`src/rtl/load_store_unit.sv`:
```
// rtl/load_store_unit.sv - RV32E load/store unit driving a single bus master port
// Optional misalignment trapping is enabled by defining LSU_MISALIGN_TRAP_EN.

module load_store_unit #(
  parameter int TIMEOUT_CYCLES = 64,
  parameter int TIMEOUT_WIDTH  = 7
) (
  input  logic        clock,
  input  logic        nreset,
  input  logic        flush,
  input  logic        req_valid,
  output logic        req_ready,
  input  logic        req_is_store,
  input  logic [2:0]  req_funct3,
  input  logic [31:0] req_address,
  input  logic [31:0] req_store_data,
  input  logic [3:0]  req_destination,
  output logic        bus_request,
  output logic        bus_write,
  output logic [31:0] bus_address,
  output logic [3:0]  bus_byte_enable,
  output logic [31:0] bus_write_data,
  input  logic        bus_ready,
  input  logic [31:0] bus_read_data,
  output logic        rsp_valid,
  output logic        rsp_is_load,
  output logic [3:0]  rsp_destination,
  output logic [31:0] rsp_data,
  output logic        rsp_fault
);

  typedef enum logic [1:0] {
    IDLE    = 2'd0,
    ACCESS  = 2'd1,
    RESPOND = 2'd2,
    DRAIN   = 2'd3
  } state_t;

  localparam bit TIMEOUT_EN = (TIMEOUT_CYCLES > 0);
  localparam logic [TIMEOUT_WIDTH-1:0] TIMEOUT_LAST =
    TIMEOUT_WIDTH'((TIMEOUT_CYCLES > 0) ? TIMEOUT_CYCLES - 1 : 0);

  state_t state, state_next;
  logic [TIMEOUT_WIDTH-1:0] wait_count;

  logic        write_q, is_load_q, fault_q;
  logic [2:0]  funct3_q;
  logic [1:0]  offset_q;
  logic [31:0] address_q, write_data_q, load_data_q;
  logic [3:0]  byte_enable_q, destination_q;

  logic        accept, timeout_hit, req_fault, funct3_legal, misalign_fault;
  logic [1:0]  offset;
  logic [3:0]  byte_enable;
  logic [31:0] write_data, load_extended;
  logic [7:0]  lane_byte;
  logic [15:0] lane_half;

  assign accept      = req_valid && (state == IDLE) && !flush;
  assign timeout_hit = TIMEOUT_EN && (wait_count == TIMEOUT_LAST);

  // Request decode: legality, natural-alignment offset, lane enables and replicated store data
  always_comb begin
    offset         = req_address[1:0];
    misalign_fault = 1'b0;
    case (req_funct3[1:0])
      2'b01: begin
`ifdef LSU_MISALIGN_TRAP_EN
        misalign_fault = req_address[0];
`endif
        offset = {req_address[1], 1'b0};
      end
      2'b10: begin
`ifdef LSU_MISALIGN_TRAP_EN
        misalign_fault = |req_address[1:0];
`endif
        offset = 2'b00;
      end
      default: ;
    endcase

    case (req_funct3)
      3'b000, 3'b001, 3'b010: funct3_legal = 1'b1;
      3'b100, 3'b101:         funct3_legal = !req_is_store;
      default:                funct3_legal = 1'b0;
    endcase
    req_fault = !funct3_legal || misalign_fault;

    case (req_funct3[1:0])
      2'b00: begin
        byte_enable = 4'b0001 << offset;
        write_data  = {4{req_store_data[7:0]}};
      end
      2'b01: begin
        byte_enable = 4'b0011 << offset;
        write_data  = {2{req_store_data[15:0]}};
      end
      default: begin
        byte_enable = 4'b1111;
        write_data  = req_store_data;
      end
    endcase
  end

  always_comb begin
    case (offset_q)
      2'd0:    lane_byte = bus_read_data[7:0];
      2'd1:    lane_byte = bus_read_data[15:8];
      2'd2:    lane_byte = bus_read_data[23:16];
      default: lane_byte = bus_read_data[31:24];
    endcase
    lane_half = offset_q[1] ? bus_read_data[31:16] : bus_read_data[15:0];
    case (funct3_q)
      3'b000:  load_extended = {{24{lane_byte[7]}}, lane_byte};
      3'b001:  load_extended = {{16{lane_half[15]}}, lane_half};
      3'b100:  load_extended = {24'h0, lane_byte};
      3'b101:  load_extended = {16'h0, lane_half};
      default: load_extended = bus_read_data;
    endcase
  end

  always_ff @(posedge clock or negedge nreset) begin
    if (!nreset) state <= IDLE;
    else         state <= state_next;
  end

  // A flushed access still finishes on the bus; only its response is dropped
  always_comb begin
    state_next = state;
    case (state)
      IDLE:    if (accept) state_next = req_fault ? RESPOND : ACCESS;
      ACCESS: begin
        if (bus_ready || timeout_hit) state_next = flush ? IDLE : RESPOND;
        else if (flush)               state_next = DRAIN;
      end
      RESPOND: state_next = IDLE;
      DRAIN:   if (bus_ready || timeout_hit) state_next = IDLE;
      default: state_next = IDLE;
    endcase
  end

  always_ff @(posedge clock or negedge nreset) begin
    if (!nreset) begin
      wait_count <= '0;
    end else if ((state == ACCESS || state == DRAIN) && !bus_ready && !timeout_hit) begin
      wait_count <= wait_count + TIMEOUT_WIDTH'(1);
    end else begin
      wait_count <= '0;
    end
  end

  always_ff @(posedge clock or negedge nreset) begin
    if (!nreset) begin
      write_q       <= 1'b0;
      is_load_q     <= 1'b0;
      fault_q       <= 1'b0;
      funct3_q      <= 3'b000;
      offset_q      <= 2'b00;
      address_q     <= 32'h0;
      write_data_q  <= 32'h0;
      load_data_q   <= 32'h0;
      byte_enable_q <= 4'h0;
      destination_q <= 4'h0;
    end else if (accept) begin
      write_q       <= req_is_store;
      is_load_q     <= !req_is_store;
      fault_q       <= req_fault;
      funct3_q      <= req_funct3;
      offset_q      <= offset;
      address_q     <= {req_address[31:2], 2'b00};
      write_data_q  <= write_data;
      load_data_q   <= 32'h0;
      byte_enable_q <= byte_enable;
      destination_q <= req_is_store ? 4'h0 : req_destination;
    end else if (state == ACCESS) begin
      if (bus_ready) begin
        if (is_load_q) load_data_q <= load_extended;
      end else if (timeout_hit) begin
        fault_q <= 1'b1;
      end
    end
  end

  always_comb begin
    req_ready       = (state == IDLE);
    bus_request     = (state == ACCESS) || (state == DRAIN);
    bus_write       = bus_request && write_q;
    bus_address     = bus_request ? address_q : 32'h0;
    bus_byte_enable = bus_request ? byte_enable_q : 4'h0;
    bus_write_data  = bus_request ? write_data_q : 32'h0;
    rsp_valid       = (state == RESPOND) && !flush;
    rsp_is_load     = rsp_valid && is_load_q;
    rsp_destination = rsp_valid ? destination_q : 4'h0;
    rsp_data        = rsp_valid ? load_data_q : 32'h0;
    rsp_fault       = rsp_valid && fault_q;
  end

endmodule

```
`config.mk`:
```
export PLATFORM = asap7
export DESIGN_NAME = load_store_unit
export DESIGN_NICKNAME = d
export VERILOG_FILES = /design/src/rtl/load_store_unit.sv
export SDC_FILE = /design/constraint.sdc
export NUM_CORES = 1
export LEC_CHECK = 0
export ABC_AREA = 0
export BUFFER_PORTS_ARGS = -buffer_cell BUFx2_ASAP7_75t_R
export CAP_MARGIN = 10
export CORE_MARGIN = 1.2
export CORE_UTILIZATION = 50
export CORNER = BC
export DETAILED_ROUTE_END_ITERATION = 8
export HOLD_SLACK_MARGIN = 5.0
export PLACE_DENSITY = 0.77
export SETUP_SLACK_MARGIN = 2.0
export SLEW_MARGIN = 20
export SYNTH_ARGS = -nofsm -noshare
export SYNTH_HDL_FRONTEND = slang
export SYNTH_SLANG_ARGS = --single-unit
export TNS_END_PERCENT = 100
```
`constraint.sdc`:
```
# times in ps, capacitances in fF
create_clock -name clock -period 600 [get_ports clock]
set_input_delay 120 -clock clock [delete_from_list [all_inputs] [get_ports clock]]
set_output_delay 120 -clock clock [all_outputs]
set_load 5 [all_outputs]
```
`asap7_excerpts/config.mk`:
```
# From asap7/config.mk (excerpt)
# A value set with ?= is a default, which the design's own settings replace.
export DONT_USE_CELLS          = *x1p*_ASAP7* *xp*_ASAP7*
export DONT_USE_CELLS          += SDF* ICG*
export PLACE_DENSITY ?= 0.60
export MIN_ROUTING_LAYER       ?= M2
export MIN_CLK_ROUTING_LAYER   ?= M4
export MAX_ROUTING_LAYER       ?= M7
```
`asap7_excerpts/tech.lef`:
```
# From asap7/lef/asap7_tech_1x_201209.lef (excerpt)
LAYER M2
  TYPE ROUTING ;
  DIRECTION HORIZONTAL ;
  WIDTH 0.018 ;
  PITCH 0.045 0.036 ;
END M2
LAYER M3
  TYPE ROUTING ;
  DIRECTION VERTICAL ;
  PITCH 0.036 ;
  WIDTH 0.018 ;
END M3
LAYER M4
  TYPE ROUTING ;
  DIRECTION HORIZONTAL ;
  PITCH 0.048 ;
  WIDTH 0.024 ;
END M4
LAYER M5
  TYPE ROUTING ;
  DIRECTION VERTICAL ;
  PITCH 0.048 ;
  WIDTH 0.024 ;
END M5
LAYER M6
  TYPE ROUTING ;
  DIRECTION HORIZONTAL ;
  PITCH 0.064 ;
  WIDTH 0.032 ;
END M6
LAYER M7
  TYPE ROUTING ;
  DIRECTION VERTICAL ;
  PITCH 0.064 ;
  WIDTH 0.032 ;
  TYPE ROUTING ;
  DIRECTION VERTICAL ;
END M7
# From asap7/lef/asap7sc7p5t_28_R_1x_220121a.lef (excerpt)
SITE asap7sc7p5t
  CLASS CORE ;
  SIZE 0.054 BY 0.270 ;
END asap7sc7p5t
```
`asap7_excerpts/setRC.tcl`:
```
# From asap7/setRC.tcl (excerpt)
# kohm/um and fF/um, for estimates until the routed wires are extracted.
set_layer_rc -layer M2 -resistance 4.62311E-02 -capacitance 1.84542E-01
set_layer_rc -layer M3 -resistance 3.63251E-02 -capacitance 1.53955E-01
set_layer_rc -layer M4 -resistance 2.03083E-02 -capacitance 1.89434E-01
set_layer_rc -layer M5 -resistance 1.93005E-02 -capacitance 1.71593E-01
set_layer_rc -layer M6 -resistance 1.18619E-02 -capacitance 1.76146E-01
set_layer_rc -layer M7 -resistance 1.25311E-02 -capacitance 1.47030E-01
set_wire_rc -signal -resistance 3.23151E-02 -capacitance 1.73323E-01
set_wire_rc -clock -resistance 5.13971E-02 -capacitance 1.44549E-01
```
`asap7_excerpts/cells.lib`:
```
/* Parts of the Liberty data used for synthesis and timing (excerpt, values as in the source).
   Cells: for some kinds of gate, the type with the most instances after synthesis of run 1. Some
   cells of the worst setup path after layout of run 1 are included. Some of that path's arcs have
   their delay table, with only the index points near the path's slews and loads. Further tables are
   examples, with their first few index points only. All files have the units and conditions of the
   first. Everything else is left out. */
/* asap7/lib/NLDM/asap7sc7p5t_AO_RVT_FF_nldm_211120.lib.gz */
library (asap7sc7p5t_AO_RVT_FF_nldm_211120) {
  delay_model : table_lookup;
  capacitive_load_unit (1,ff);
  leakage_power_unit : "1pW";
  time_unit : "1ps";
  voltage_unit : "1V";
  nom_temperature : 0;
  nom_voltage : 0.77;
  operating_conditions (PVT_0P77V_0C) {
    process : 1;
    temperature : 0;
    voltage : 0.77;
  }
  cell (AO21x1_ASAP7_75t_R) {
    area : 0.08748;
    leakage_power () {
      value : 82.0151;
    }
    pin (Y) {
      direction : output;
      function : "(A1 * A2) + (B)";
    }
    pin (A1) {
      direction : input;
      capacitance : 0.620008;
    }
    pin (A2) {
      direction : input;
      capacitance : 0.634173;
    }
    pin (B) {
      direction : input;
      capacitance : 0.634463;
    }
  }
}
/* asap7/lib/NLDM/asap7sc7p5t_INVBUF_RVT_FF_nldm_220122.lib.gz */
library (asap7sc7p5t_INVBUF_RVT_FF_nldm_211120) {
  lu_table_template (delay_template_7x7_x1) {
    variable_1 : input_net_transition;
    variable_2 : total_output_net_capacitance;
  }
  cell (BUFx2_ASAP7_75t_R) {
    area : 0.0729;
    pin (Y) {
      direction : output;
      function : "A";
      timing () {
        related_pin : "A";
        timing_sense : positive_unate;
        timing_type : combinational;
        cell_rise (delay_template_7x7_x1) {
          index_1 ("5, 10, 20, 40");
          index_2 ("1.44, 2.88, 5.76, 11.52");
          values ( \
            "12.833, 15.1458, 19.2469, 27.0069", \
            "14.375, 16.6819, 20.7855, 28.5441", \
            "17.1077, 19.4002, 23.4934, 31.2509", \
            "20.8177, 23.184, 27.2907, 35.1222" \
          );
        }
        cell_fall (delay_template_7x7_x1) {
          index_1 ("5, 10");
          index_2 ("1.44, 2.88");
          values ( \
            "13.3951, 15.6055", \
            "15.033, 17.2451" \
          );
        }
      }
    }
    pin (A) {
      direction : input;
      capacitance : 0.577042;
    }
  }
  cell (BUFx6f_ASAP7_75t_R) {
    area : 0.1458;
    pin (Y) {
      direction : output;
      function : "A";
      timing () {
        related_pin : "A";
        timing_sense : positive_unate;
        timing_type : combinational;
        cell_fall (delay_template_7x7_x1) {
          index_1 ("80, 160");
          index_2 ("23.04, 46.08");
          values ( \
            "37.1106, 46.4456", \
            "46.4533, 55.8543" \
          );
        }
      }
    }
    pin (A) {
      direction : input;
      capacitance : 1.33316;
    }
  }
  cell (INVx1_ASAP7_75t_R) {
    area : 0.04374;
    leakage_power () {
      value : 32.6162;
    }
    pin (Y) {
      direction : output;
      function : "!A";
    }
    pin (A) {
      direction : input;
      capacitance : 0.683716;
    }
  }
}
/* asap7/lib/NLDM/asap7sc7p5t_SIMPLE_RVT_FF_nldm_211120.lib.gz */
library (asap7sc7p5t_SIMPLE_RVT_FF_nldm_250407) {
  lu_table_template (delay_template_7x7) {
    variable_1 : input_net_transition;
    variable_2 : total_output_net_capacitance;
  }
  power_lut_template (power_template_7x7) {
    variable_1 : input_transition_time;
    variable_2 : total_output_net_capacitance;
  }
  cell (NOR2x1_ASAP7_75t_R) {
    area : 0.08748;
    cell_leakage_power : 45.8729;
    leakage_power () {
      value : 45.8729;
    }
    pin (Y) {
      direction : output;
      function : "(!A * !B)";
      timing () {
        related_pin : "B";
        timing_sense : negative_unate;
        timing_type : combinational;
        cell_rise (delay_template_7x7) {
          index_1 ("20, 40");
          index_2 ("0.72, 1.44");
          values ( \
            "9.11875, 11.9025", \
            "11.4874, 15.1058" \
          );
        }
      }
      internal_power () {
        related_pin : "B";
        rise_power (power_template_7x7) {
          index_1 ("5, 10");
          index_2 ("0.72, 1.44");
          values ( \
            "0.582777, 0.596245", \
            "0.567803, 0.578972" \
          );
        }
      }
    }
    pin (A) {
      direction : input;
      capacitance : 1.08944;
    }
    pin (B) {
      direction : input;
      capacitance : 1.10419;
    }
  }
  cell (OR3x1_ASAP7_75t_R) {
    area : 0.08748;
    pin (Y) {
      direction : output;
      function : "(A) + (B) + (C)";
      timing () {
        related_pin : "B";
        timing_sense : positive_unate;
        timing_type : combinational;
        cell_fall (delay_template_7x7) {
          index_1 ("5, 10");
          index_2 ("23.04, 46.08");
          values ( \
            "73.8192, 127.044", \
            "74.8882, 128.115" \
          );
        }
      }
    }
    pin (A) {
      direction : input;
      capacitance : 0.653695;
    }
    pin (B) {
      direction : input;
      capacitance : 0.613187;
    }
    pin (C) {
      direction : input;
      capacitance : 0.646268;
    }
  }
}
/* asap7/lib/NLDM/asap7sc7p5t_SEQ_RVT_FF_nldm_220123.lib */
library (asap7sc7p5t_SEQ_RVT_FF_nldm_220123) {
  power_lut_template (passive_power_template_7x1) {
    variable_1 : input_transition_time;
  }
  cell (DFFASRHQNx1_ASAP7_75t_R) {
    area : 0.37908;
    leakage_power () {
      value : 190.671;
    }
    pin (QN) {
      direction : output;
      function : "IQN";
    }
    pin (CLK) {
      direction : input;
      capacitance : 0.503152;
      internal_power () {
        when : "(!D * !RESETN * !SETN * !QN)";
        rise_power (passive_power_template_7x1) {
          index_1 ("5, 10, 20");
          values ( \
            "0.3345, 0.32966, 0.324972" \
          );
        }
      }
    }
    pin (D) {
      direction : input;
      capacitance : 0.623429;
    }
    pin (RESETN) {
      direction : input;
      capacitance : 0.802909;
    }
    pin (SETN) {
      direction : input;
      capacitance : 1.16446;
    }
    ff (IQN,IQNN) {
      clear : "!SETN";
      clocked_on : "CLK";
      next_state : "!D";
      preset : "!RESETN";
    }
  }
}
```
* Word level (Yosys, flattened, before mapping) *
Index checks and enable logic that the tools add are counted.

cells by class
  add/sub/neg operators = 1
  equality and inequality tests = 19
  shift-type cells = 2
  mux-type cells = 29
  reduce and logical (&&, ||, !) cells = 29

operators by type and width
  operator               number
  $mux W32               7
  $pmux W32 S4           1
  $pmux W32 S2           1
  $pmux W8 S3            1
  $mux W16               1
  $eq A3 B3 Y1 const B   4
  $mux W2                6
  $mux W4                3
  $reduce_and A3 Y1      3
  $eq A2 B2 Y1 const B   4
  $logic_and A1 B1 Y1    8
  $pmux W2 S4            1
  $pmux W4 S2            1
  $reduce_bool A2 Y1     4
  $add A7 B1 Y7 const B  1
  $eq A7 B6 Y1 const B   1
  $mux W7                1
  $eq A2 B1 Y1 const B   3
  $eq A3 B1 Y1 const B   2
  $logic_not A2 Y1       3
  $logic_not A3 Y1       2
  $logic_not A1 Y1       5
  $mux W1                4
  $ne A2 B1 Y1 const B   2
  10 further kinds       11

word-level totals
  bits in registers = 119
  input bits = 109
  output and inout port bits = 110
  logic and storage cells = 92

* Longest topological paths before layout *
Gate-level depths: netlist of run 1.

  depth after elaboration = 7
  gate-level depth with buffers = 8

* Worst setup path after synthesis of run 1 *
No wires, ideal clock.

  kind = in2out
  start point = in flush
  end point = out rsp_valid
  arrival time = 226.5 ps
  data required time = 480.0 ps
  setup slack = 253.5 ps
  cell stages on the path = 4
  buffers on the path = 2
  path through = OR3x1 BUFx2 BUFx2 INVx1

between the ends
  longest elaborated chain between the ends = 2

RTL lines
  element              line  text
  from (decl)          10    input logic flush,
  $logic_not A1 Y1     191   rsp_valid = (state == RESPOND) && !flush;
  $logic_and A1 B1 Y1  191
  to (decl)            25    output logic rsp_valid,

Every way passes these cells.

* Worst setup path after layout of run 1 *
  start point = in flush
  end point = out rsp_data[26]

between the ends
  longest elaborated chain between the ends = 3

RTL lines
  element              line  text
  $logic_not A1 Y1     191
  $logic_and A1 B1 Y1  191
  $mux W32             194   rsp_data = rsp_valid ? load_data_q : 32'h0;
  to (decl)            28    output logic [31:0] rsp_data,

Every way passes these cells.

* The excerpt's cells in the synthesized netlist of run 1 *
cells by type
  library cell      number  total area (um2)
  NOR2x1            156     13.647
  DFFASRHQNx1       119     45.111
  INVx1             58      2.537
  AO21x1            54      4.724
  BUFx2             51      3.718
  OR3x1             31      2.712
  BUFx6f            2       0.292
  other types (22)  250     27.512
  total             721     100.252

* Worst setup path after layout of run 1, arc by arc *
Extracted parasitics: loads include the wires, and delays are computed at the effective capacitance, not at the whole load.

start of the path
  kind = in2out
  input arrival = 120.0 ps

arcs
  library cell  arc   transitions  input wire delay (ps)  input transition (ps)  load capacitance (fF)  arc delay (ps)  arrival at the output (ps)
  BUFx2         A->Y  fall->fall   0.1                    0.2                    2.22                   12.9            133.0
  OR3x1         B->Y  fall->fall   0.2                    9.1                    23.09                  68.6            201.8
  BUFx6f        A->Y  fall->fall   12.7                   134.1                  26.28                  43.6            258.1
  NOR2x1        B->Y  fall->rise   3.3                    31.8                   0.79                   10.8            272.1
  BUFx2         A->Y  rise->rise   0.1                    13.7                   5.35                   20.9            293.1

end of the path
  arrival time = 293.7 ps
  data required time = 480.0 ps
  setup slack = 186.3 ps

==> impl_results.md, run 1 <==
* Outcome: finished, final reports clean
* Vias in the first global route at 7205
* Largest net degree at the start of global routing at 92
* Post-synth top area share at 45.0%
* Seq/Total Area, Yosys at 45.0%
* GRT Max-Usage Layer: M2
* Pre-CTS WS at 190 ps
* CP top delay family: simple AND/OR/NAND/NOR gates
* Worst path bufs/invs at 3
* Hold WS at 40.4 ps
* Crit end category: output port
* HPWL Detailed at 1770 um
* Number of max-cap violations at 0
* WS Path Type: input pin to output port
* Pwr dens at 13800 mW/mm2
* IO Count at 219
* Reg2reg setup slack at 256 ps
* FP Rows at 51
* CP cell instances: BUFx2 -> OR3x1 -> BUFx6f -> NOR2x1 -> BUFx2
* Die W at 16.6 um
* Area after DPL at 121 um2
* CTS tree: built
* H-Tree Level Count at 4
* RSZ-0062 raised after global routing: no
* Initial Utilization at 51.7%
* Drt pass-1 iters at 6
* Mean area per synthesized cell at 0.139 um2
* GR Overflow Total at 0
* M3 Resource Use GR at 18.8%
* CTS sink count at 119
* Share of post-route cells with drive strength above 1 at 36.1%
* Crit Path Max Fanout at 23
* Total power at 0.00174 W
* Hold path start: load_data_q[21]
* CP max stage cell: OR3x1
* Max Slew Vio Count at 0
* Cell mode on critical path: BUFx2
* Final min period at 414 ps
* Clock Tree Buf Depth at 2
* Routed wire length at 2390 um
* Worst Hold Depth at 1
* Wl on M2 at 888 um
* Final cycle utilization of the critical path at 69.0%
* Hold WC Path Type: flip-flop to flip-flop
* Synth-to-Final Area Change at 25.9%
* Post-CTS setup repair buffer count at 0
* RD Place Congestion at 0.570
* Cells on worst reg2reg path at 7
* Worst-Margin Slew at 218 ps
* Fillers at 1108
* Vias per cell at 6.91
* Antenna cell count at 0
* Overall routing resource usage at 10.5%
* Reg2reg start: state[0]
* Final WS setup at 186 ps
* Startpoint Class: input pin
* Root Driver: BUFx4
* First-pass GRT wire length at 3750 um
* # port buffers at 216
* Die area at 274 um2
* Design area at 126 um2
* Synth unique cells at 29
* Post-cts resize count at 0
* Reg-to-reg endpoint: address_q[28]
* Relative max-transition margin at 31.8%
* Synth Cell Area at 100 um2
* Starting DRT DRC Count at 195
* Setup-failing EPs final at 0
* Max Clk Rate at 2420 MHz
* M4 track demand over resource at 4.41%
* Worst Hold End: load_data_q[21]
* Syn Inst Count at 721
* Leak pwr at 59.7 nW
* Clock transition at path regs at 11 ps
* Number of buffers created by CTS at 17
* DRC at 0
* Setup tns final at 0 ps
* Worst EP arrival at 294 ps
* DR WL M4 at 270 um
* Area contributors post-synth: DFFASRHQNx1 45%, NOR2x1 14%, OA211x2 5.7%
* Fin Clk Skew at 3.74 ps
* Yosys reg bits at 119
* Max VDD drop at 4.09 mV
* CORE AREA at 194 um2
* M2 Use GR at 23.5%
* Critical Path RT at 480 ps
* Vias post-DR at 7896
* # hold bufs at CTS at 0
* WL/cell at 2.09 um
* Crit path largest cell delay at 69 ps
* Chip height at 16.6 um
* Final net count at 1136
* Endpoints failing hold at 0
* ANT nets after route at 0
* Synth warn at 1
* Clk Latency, worst-skew pair at 63 ps
* Yosys top cell by area: DFFASRHQNx1
* Routed wl M3 at 1060 um
[cells in the mapped netlist]
master,number
DFFASRHQNx1,119
XOR2x2,1
OAI21x1,20
OA211x2,49
OR3x1,31
NAND2x1,37
AO221x1,3
OR5x1,2
AND3x1,10
BUFx6f,2
OA31x2,1
OAI22x1,24
INVx3,1
INVx2,2
OA21x2,37
BUFx2,51
AND2x2,17
AND4x1,2
INVx1,58
AO222x2,7
TIELOx1,1
TIEHIx1,1
OR2x2,2
BUFx3,4
AOI21x1,18
AO21x1,54
OR4x1,5
AO32x1,6
NOR2x1,156
[where the power goes]
| part | leakage, nW | switching, W | internal, W | total [W] |
|---|---|---|---|---|
| clock network | 4.45 | 0.000141 | 0.000189 | 0.000330 |
| logic | 41.9 | 0.000440 | 0.000368 | 0.000808 |
| registers | 13.4 | 0.000144 | 0.000462 | 0.000606 |
| total | 59.7 | 0.000725 | 0.00102 | 0.00174 |
[per-layer routing]
layer	vias up	share of wire [%]
M7	-	0
M6	0	0
M5	2	7.0
M4	151	11
M3	577	44
M2	4228	37
M1	2938	-
[logic make-up after synthesis]
logic type                share of synthesized area [%]
DFF                                                45.0
other                                            0.0873
buffers and inverters                              7.07
AOI/OAI and AO/OA                                  24.7
and+or+nand+nor                                    23.0
xor gates and xnor gates                          0.160
[layout make-up]
type                    instances  area (um2)  share of cell area [%]
clock inverters                13        1.15                   0.912
repair buffers                225        17.1                    13.6
inverters                      61        2.73                    2.16
multi-input cells             482        48.1                    38.1
clock buffers                  19        3.78                    2.99
well taps                     102        2.97                    2.36
flip-flops and latches        119        45.1                    35.7
tie cells                     121        5.29                    4.19
[metrics by stage]
step / std cells / util (%)
5_1_grt: 1142 / 65.1
4_1_cts: 1139 / 64.7
3_3_place_gp: 1107 / 62.1
6_report: 1142 / 65.1
2_1_floorplan: 840 / -
3_5_place_dp: 1107 / 62.1
[worst max path at each step]
stage / to / slack [ps] / cells after the start / from
2_1_floorplan: rsp_valid / 254 / 4 / flush
3_3_place_gp: rsp_destination[2] / 194 / 5 / flush
3_5_place_dp: rsp_data[26] / 190 / 5 / flush
4_1_cts: rsp_data[26] / 190 / 5 / flush
5_1_grt: rsp_data[26] / 180 / 5 / flush
6_report: rsp_data[26] / 186 / 5 / flush
[cell usage in the layout (no fill, tap or decap), drive strengths merged]
cell and instances:
OR4 5, OAI21 20, NOR2 156, OA31 1
TIEHI 119, AO21 54, OA211 49, INV 74
AND3 10, OR2 2, BUF 244, OAI22 24
NAND2 37, OR3 31, OA21 37, AO221 3
AND2 17, AOI21 18, XOR2 1, OR5 2
DFFASRHQN 119, TIELO 2, AO222 7, AND4 2
AO32 6
[state kept, by name (all words and copies together) (netlist names), 2 cells and up]
| signal | cells |
|---|---|
| destination_q | 4 |
| wait_count | 7 |
| funct3_q | 3 |
| offset_q | 2 |
| load_data_q | 32 |
| write_data_q | 32 |
| address_q | 30 |
| state | 2 |
| byte_enable_q | 4 |
No activity file was read; power rests on OpenSTA's default activity.
==> inputs of run 2 (changes only) <==
CORE_UTILIZATION = 49   (was 50)
PLACE_DENSITY = 0.79   (was 0.77)
clock period = 380 ps   (was 600 ps; I/O delays follow)
==> impl_results.md, run 2 (synthesis gave the netlist of run 1 again) <==
* Non-filler cells in the finished layout at 1148
* Setup tns final at 0 ps
* Internal power at 0.00162 W
* Pwr dens at 21800 mW/mm2
* ANT nets after route at 0
* Fin Clk Skew at 3.11 ps
* Critical Path RT at 304 ps
* Clock Tree Buf Depth at 2
* Number of max-cap violations at 0
* Relative max-transition margin at 23.0%
* WL/cell at 2.08 um
* Switch Pwr at 0.00115 W
* Vias in the first global route at 7193
* Reg2reg start: state[1]
* Clock transition at path regs at 12 ps
* DRC at 0
* CTS sink count at 119
* Chip height at 16.7 um
* First-pass GRT wire length at 3700 um
* Fillers at 1070
* Routed wire length at 2390 um
* Cells on worst reg2reg path at 6
* Max VDD drop at 5.56 mV
* Combinational fraction of design power at 46.9%
* Top Registers: load_data_q x32, write_data_q x32, address_q x30
* WS Path Type: flip-flop to output port
* Overall routing resource usage at 10.2%
* # port buffers at 216
* Largest net degree at the start of global routing at 73
* Initial Utilization at 50.1%
* # hold bufs at CTS at 0
* Leak pwr at 59.4 nW
* Number of buffers created by CTS at 17
* GR Overflow Total at 0
* HPWL Detailed at 1800 um
* Die W at 16.7 um
* Max Clk Rate at 2940 MHz
* Crit end category: output port
* Crit Path Max Fanout at 72
* Synth-to-Final Area Change at 26.3%
* H-Tree Level Count at 4
* Reg-to-reg endpoint: offset_q[1]
* Share of post-route cells with drive strength above 1 at 36.3%
* IO Count at 219
* Vias per cell at 6.89
* Placed insts at 1116
* Die area at 279 um2
* Worst-Margin Slew at 247 ps
* Clk Latency, worst-skew pair at 61 ps
* Setup-failing EPs final at 0
* Most frequent cells in the layout: 215 x BUFx2, 156 x NOR2x1, 119 x DFFASRHQNx1, 119 x TIEHIx1, 58 x INVx1
* RSZ-0062 raised after global routing: no
* Sequential share of power at 34.0%
* Critical Path Start: state[0]
* CORE AREA at 200 um2
* Net Sw Frac at 41.5%
* Post-CTS setup repair buffer count at 0
* Leading cell type in the layout, fill and taps excluded: BUFx2
* Vias post-DR at 7907
* Starting DRT DRC Count at 207
* CTS tree: built
* Reg2reg setup slack at 100 ps
* Final core utilization at 63.2%
* Outcome: finished, final reports clean
* Startpoint Class: flip-flop
* Antenna cell count at 0
* Endpoints failing hold at 0
* Worst EP arrival at 264 ps
* Final net count at 1140
* Final cycle utilization of the critical path at 89.4%
* FP Rows at 52
* Setup crit end: bus_address[28]
* RD Place Congestion at 0.552
* Final min period at 340 ps
* Max Slew Vio Count at 0
* Post-cts resize count at 0
* Drt pass-1 iters at 4
* Hold WC Path Type: input pin to flip-flop
* Clock network fraction of total power at 19.1%
* Root Driver: BUFx4
run 2: changes by cell type in the layout (fill, tap and decap cells not counted), moves of 2 or more:
| cell | change |
|---|---|
| INVx4 | -3 |
| BUFx10 | -2 |
| INVx3 | +2 |
| BUFx6f | +2 |
| BUFx3 | +5 |
run 2: worst min path at each step:
stage / from / end / depth (start not counted) / slack [ps]
after detailed placement: load_data_q[11] / load_data_q[11] / 1 / 40
after floorplan: destination_q[0] / destination_q[0] / 1 / 38
after CTS: req_address[21] / address_q[21] / 2 / 25
after global placement: load_data_q[13] / load_data_q[13] / 1 / 40
after global routing: req_address[21] / address_q[21] / 2 / 24
final: req_address[13] / address_q[13] / 2 / 27
run 2: cell type report:
class	count	area [um2]	area share, %
Tie cell	121	5.29	4.18
Inverter	61	2.73	2.15
Timing Repair Buffer	229	17.1	13.5
Clock buffer	19	3.83	3.03
Sequential cell	119	45.1	35.6
Multi-Input combinational cell	482	48.1	38.0
Clock inverter	13	1.36	1.07
Tap cell	104	3.03	2.40
run 2: critical path, cell delays in order (launching register included):
cell         delay, ps
DFFASRHQNx1         52
BUFx6f              26
NOR2x1              21
BUFx2               26
run 2: power groups by stage:
stage / sequential, W / clock (W) / combinational [W]
6_report: 0.000940 / 0.000527 / 0.00129
2_1_floorplan: 0.000912 / 0 / 0.00109
3_5_place_dp: 0.000947 / 0 / 0.00128
4_1_cts: 0.000940 / 0.000532 / 0.00129
5_1_grt: 0.000954 / 0.000547 / 0.00134
3_3_place_gp: 0.000946 / 0 / 0.00128
run 2: metrics by stage:
step / worst slack (ps) / cell area [um2] / hold slack (ps) / total power [W]
6_report: 40.4 / 127 / 27.5 / 0.00276
3_5_place_dp: 81.6 / 121 / 40.1 / 0.00223
2_1_floorplan: 111 / 105 / 38.1 / 0.00200
5_1_grt: 32.0 / 127 / 23.6 / 0.00284
3_3_place_gp: 84.9 / 121 / 39.9 / 0.00222
4_1_cts: 43.2 / 127 / 25.5 / 0.00276
run 2: per-layer routing:
layer  vias to the layer above  track usage, %  wire (um)
M5                           2            4.30        144
M4                         149            4.84        331
M6                           0               0          0
M7                           -               0          0
M1                        2946               -          -
M2                        4203            23.0        825
M3                         607            18.5       1090
==> inputs of run 3 (changes only) <==
RECOVER_POWER = 50   (was default)
==> impl_results.md, run 3 (synthesis gave the netlist of run 1 again) <==
* WS Path Type: flip-flop to output port
* Max Slew Vio Count at 0
* CTS sink count at 119
* Clk Latency, worst-skew pair at 61 ps
* Wl on M2 at 828 um
* Cells on worst reg2reg path at 6
* Most frequent cells in the layout: 219 x BUFx2, 156 x NOR2x1, 119 x DFFASRHQNx1, 119 x TIEHIx1, 59 x INVx1
* Outcome: finished, final reports clean
* CORE AREA at 200 um2
* Fin Clk Skew at 3.20 ps
* Crit Path Max Fanout at 20
* Combinational fraction of design power at 46.9%
* IO Count at 219
* Overall routing resource usage at 10.2%
* Pwr dens at 21900 mW/mm2
* Share of post-route cells with drive strength above 1 at 36.1%
* Max Clk Rate at 2940 MHz
* Worst-Margin Slew at 260 ps
* # port buffers at 216
* Antenna cell count at 0
* Total power at 0.00276 W
* Sequential share of power at 34.1%
* Number of max-cap violations at 0
* Vias per cell at 6.86
* Routed wire length at 2390 um
* Reg2reg start: state[1]
* Vias in the first global route at 7193
* Final min period at 340 ps
* Worst Hold Depth at 2
* Critical Path RT at 304 ps
* Max VDD drop at 5.56 mV
* Crit end category: output port
* Top Registers: load_data_q x32, write_data_q x32, address_q x30
* WL/cell at 2.08 um
* Switch Pwr at 0.00114 W
* DRC at 0
* Endpoints failing hold at 0
* Internal power at 0.00162 W
* Post-cts resize count at 0
* Clock Tree Buf Depth at 2
* First-pass GRT wire length at 3700 um
* Die area at 279 um2
* Crit path largest cell delay at 61 ps
* CP cell instances: INVx1 -> OR3x1 -> BUFx6f -> NOR2x1 -> BUFx2
* Clock transition at path regs at 11 ps
* CP max stage cell: OR3x1
* Hold WC Path Type: input pin to flip-flop
* Relative max-transition margin at 18.8%
* Final net count at 1140
* Routed wl M3 at 1080 um
* Drt pass-1 iters at 4
* Setup tns final at 0 ps
* Largest net degree at the start of global routing at 73
* Number of buffers created by CTS at 17
* # hold bufs at CTS at 0
* ANT nets after route at 0
* Worst EP arrival at 264 ps
* Setup-failing EPs final at 0
* Final cycle utilization of the critical path at 89.6%
* Critical Path Start: state[0]
* Initial Utilization at 50.1%
* Net Sw Frac at 41.5%
* Starting DRT DRC Count at 212
* Chip height at 16.7 um
* Startpoint Class: flip-flop
* Die W at 16.7 um
* RSZ-0062 raised after global routing: no
* RD Place Congestion at 0.552
* Hold path start: req_address[21]
* CTS tree: built
* HPWL Detailed at 1800 um
* H-Tree Level Count at 4
* Leak pwr at 59.2 nW
* Leading cell type in the layout, fill and taps excluded: BUFx2
* DR WL M4 at 325 um
* Clock network fraction of total power at 19.1%
* Synth-to-Final Area Change at 26.0%
* FP Rows at 52
* GR Overflow Total at 0
* Post-CTS setup repair buffer count at 0
* Vias post-DR at 7874
* Root Driver: BUFx4
==> run 3: cell count changes in the layout (fill, tap and decap cells not counted) <==
cell	before	now
AND3x1	9	10
AND3x4	1	0
BUFx2	215	219
BUFx3	10	7
BUFx6f	4	3
INVx1	58	59
INVx2	2	1
==> run 3: layout make-up <==
| type | count | area (um2) |
|---|---|---|
| Clock inverter | 13 | 1.36 |
| Clock buffer | 19 | 3.83 |
| Tap cell | 104 | 3.03 |
| Inverter | 61 | 2.71 |
| Sequential cell | 119 | 45.1 |
| Fill cell | 1072 | 73.8 |
| Timing Repair Buffer | 229 | 17.0 |
| Multi-Input combinational cell | 482 | 48.0 |
| Tie cell | 121 | 5.29 |
==> run 3: path summary, 6_finish.rpt <==
path | endpoint | slack (ps)
worst min-delay path | address_q[21] | 27
max in group asynchronous | address_q[23] | 194
worst min register to register | load_data_q[13] | 40
worst max register to register | offset_q[1] | 65
min in group asynchronous | wait_count[1] | 51
worst max-delay path | rsp_destination[1] | 40
==> run 3: layer usage <==
layer	vias up	global-route usage (%)	part of all wire (%)
M1	2946	-	-
M2	4140	23.0	35
M3	633	18.5	45
M4	153	4.84	14
M5	2	4.30	6.1
M6	0	0	0
M7	-	0	0
==> run 3: worst max-delay path, delay by kind of cell, from the launching register on <==
kind | cells | cell delay [ps]
DFF | 1 | 49
buffers and inverters | 3 | 73
and+or+nand+nor | 2 | 72
==> run 3: metrics by stage <==
stage / util [%] / setup slack (ps) / std cells / area [um2] / hold slack (ps)
final: 63.1 / 39.6 / 1148 / 126 / 27.5
after global routing: 63.1 / 28.0 / 1148 / 126 / 23.6
after CTS: 63.2 / 43.2 / 1148 / 127 / 25.5
after detailed placement: 60.6 / 81.6 / 1116 / 121 / 40.1
after global placement: 60.6 / 84.9 / 1116 / 121 / 39.9
after floorplan: - / 111 / 840 / 105 / 38.1
==> run 3: power groups by stage <==
stage / Sequential (W) / Combinational, W / Clock [W]
2_1_floorplan: 0.000912 / 0.00109 / 0
3_3_place_gp: 0.000946 / 0.00128 / 0
3_5_place_dp: 0.000947 / 0.00128 / 0
4_1_cts: 0.000940 / 0.00129 / 0.000532
5_1_grt: 0.000954 / 0.00134 / 0.000547
6_report: 0.000940 / 0.00129 / 0.000527
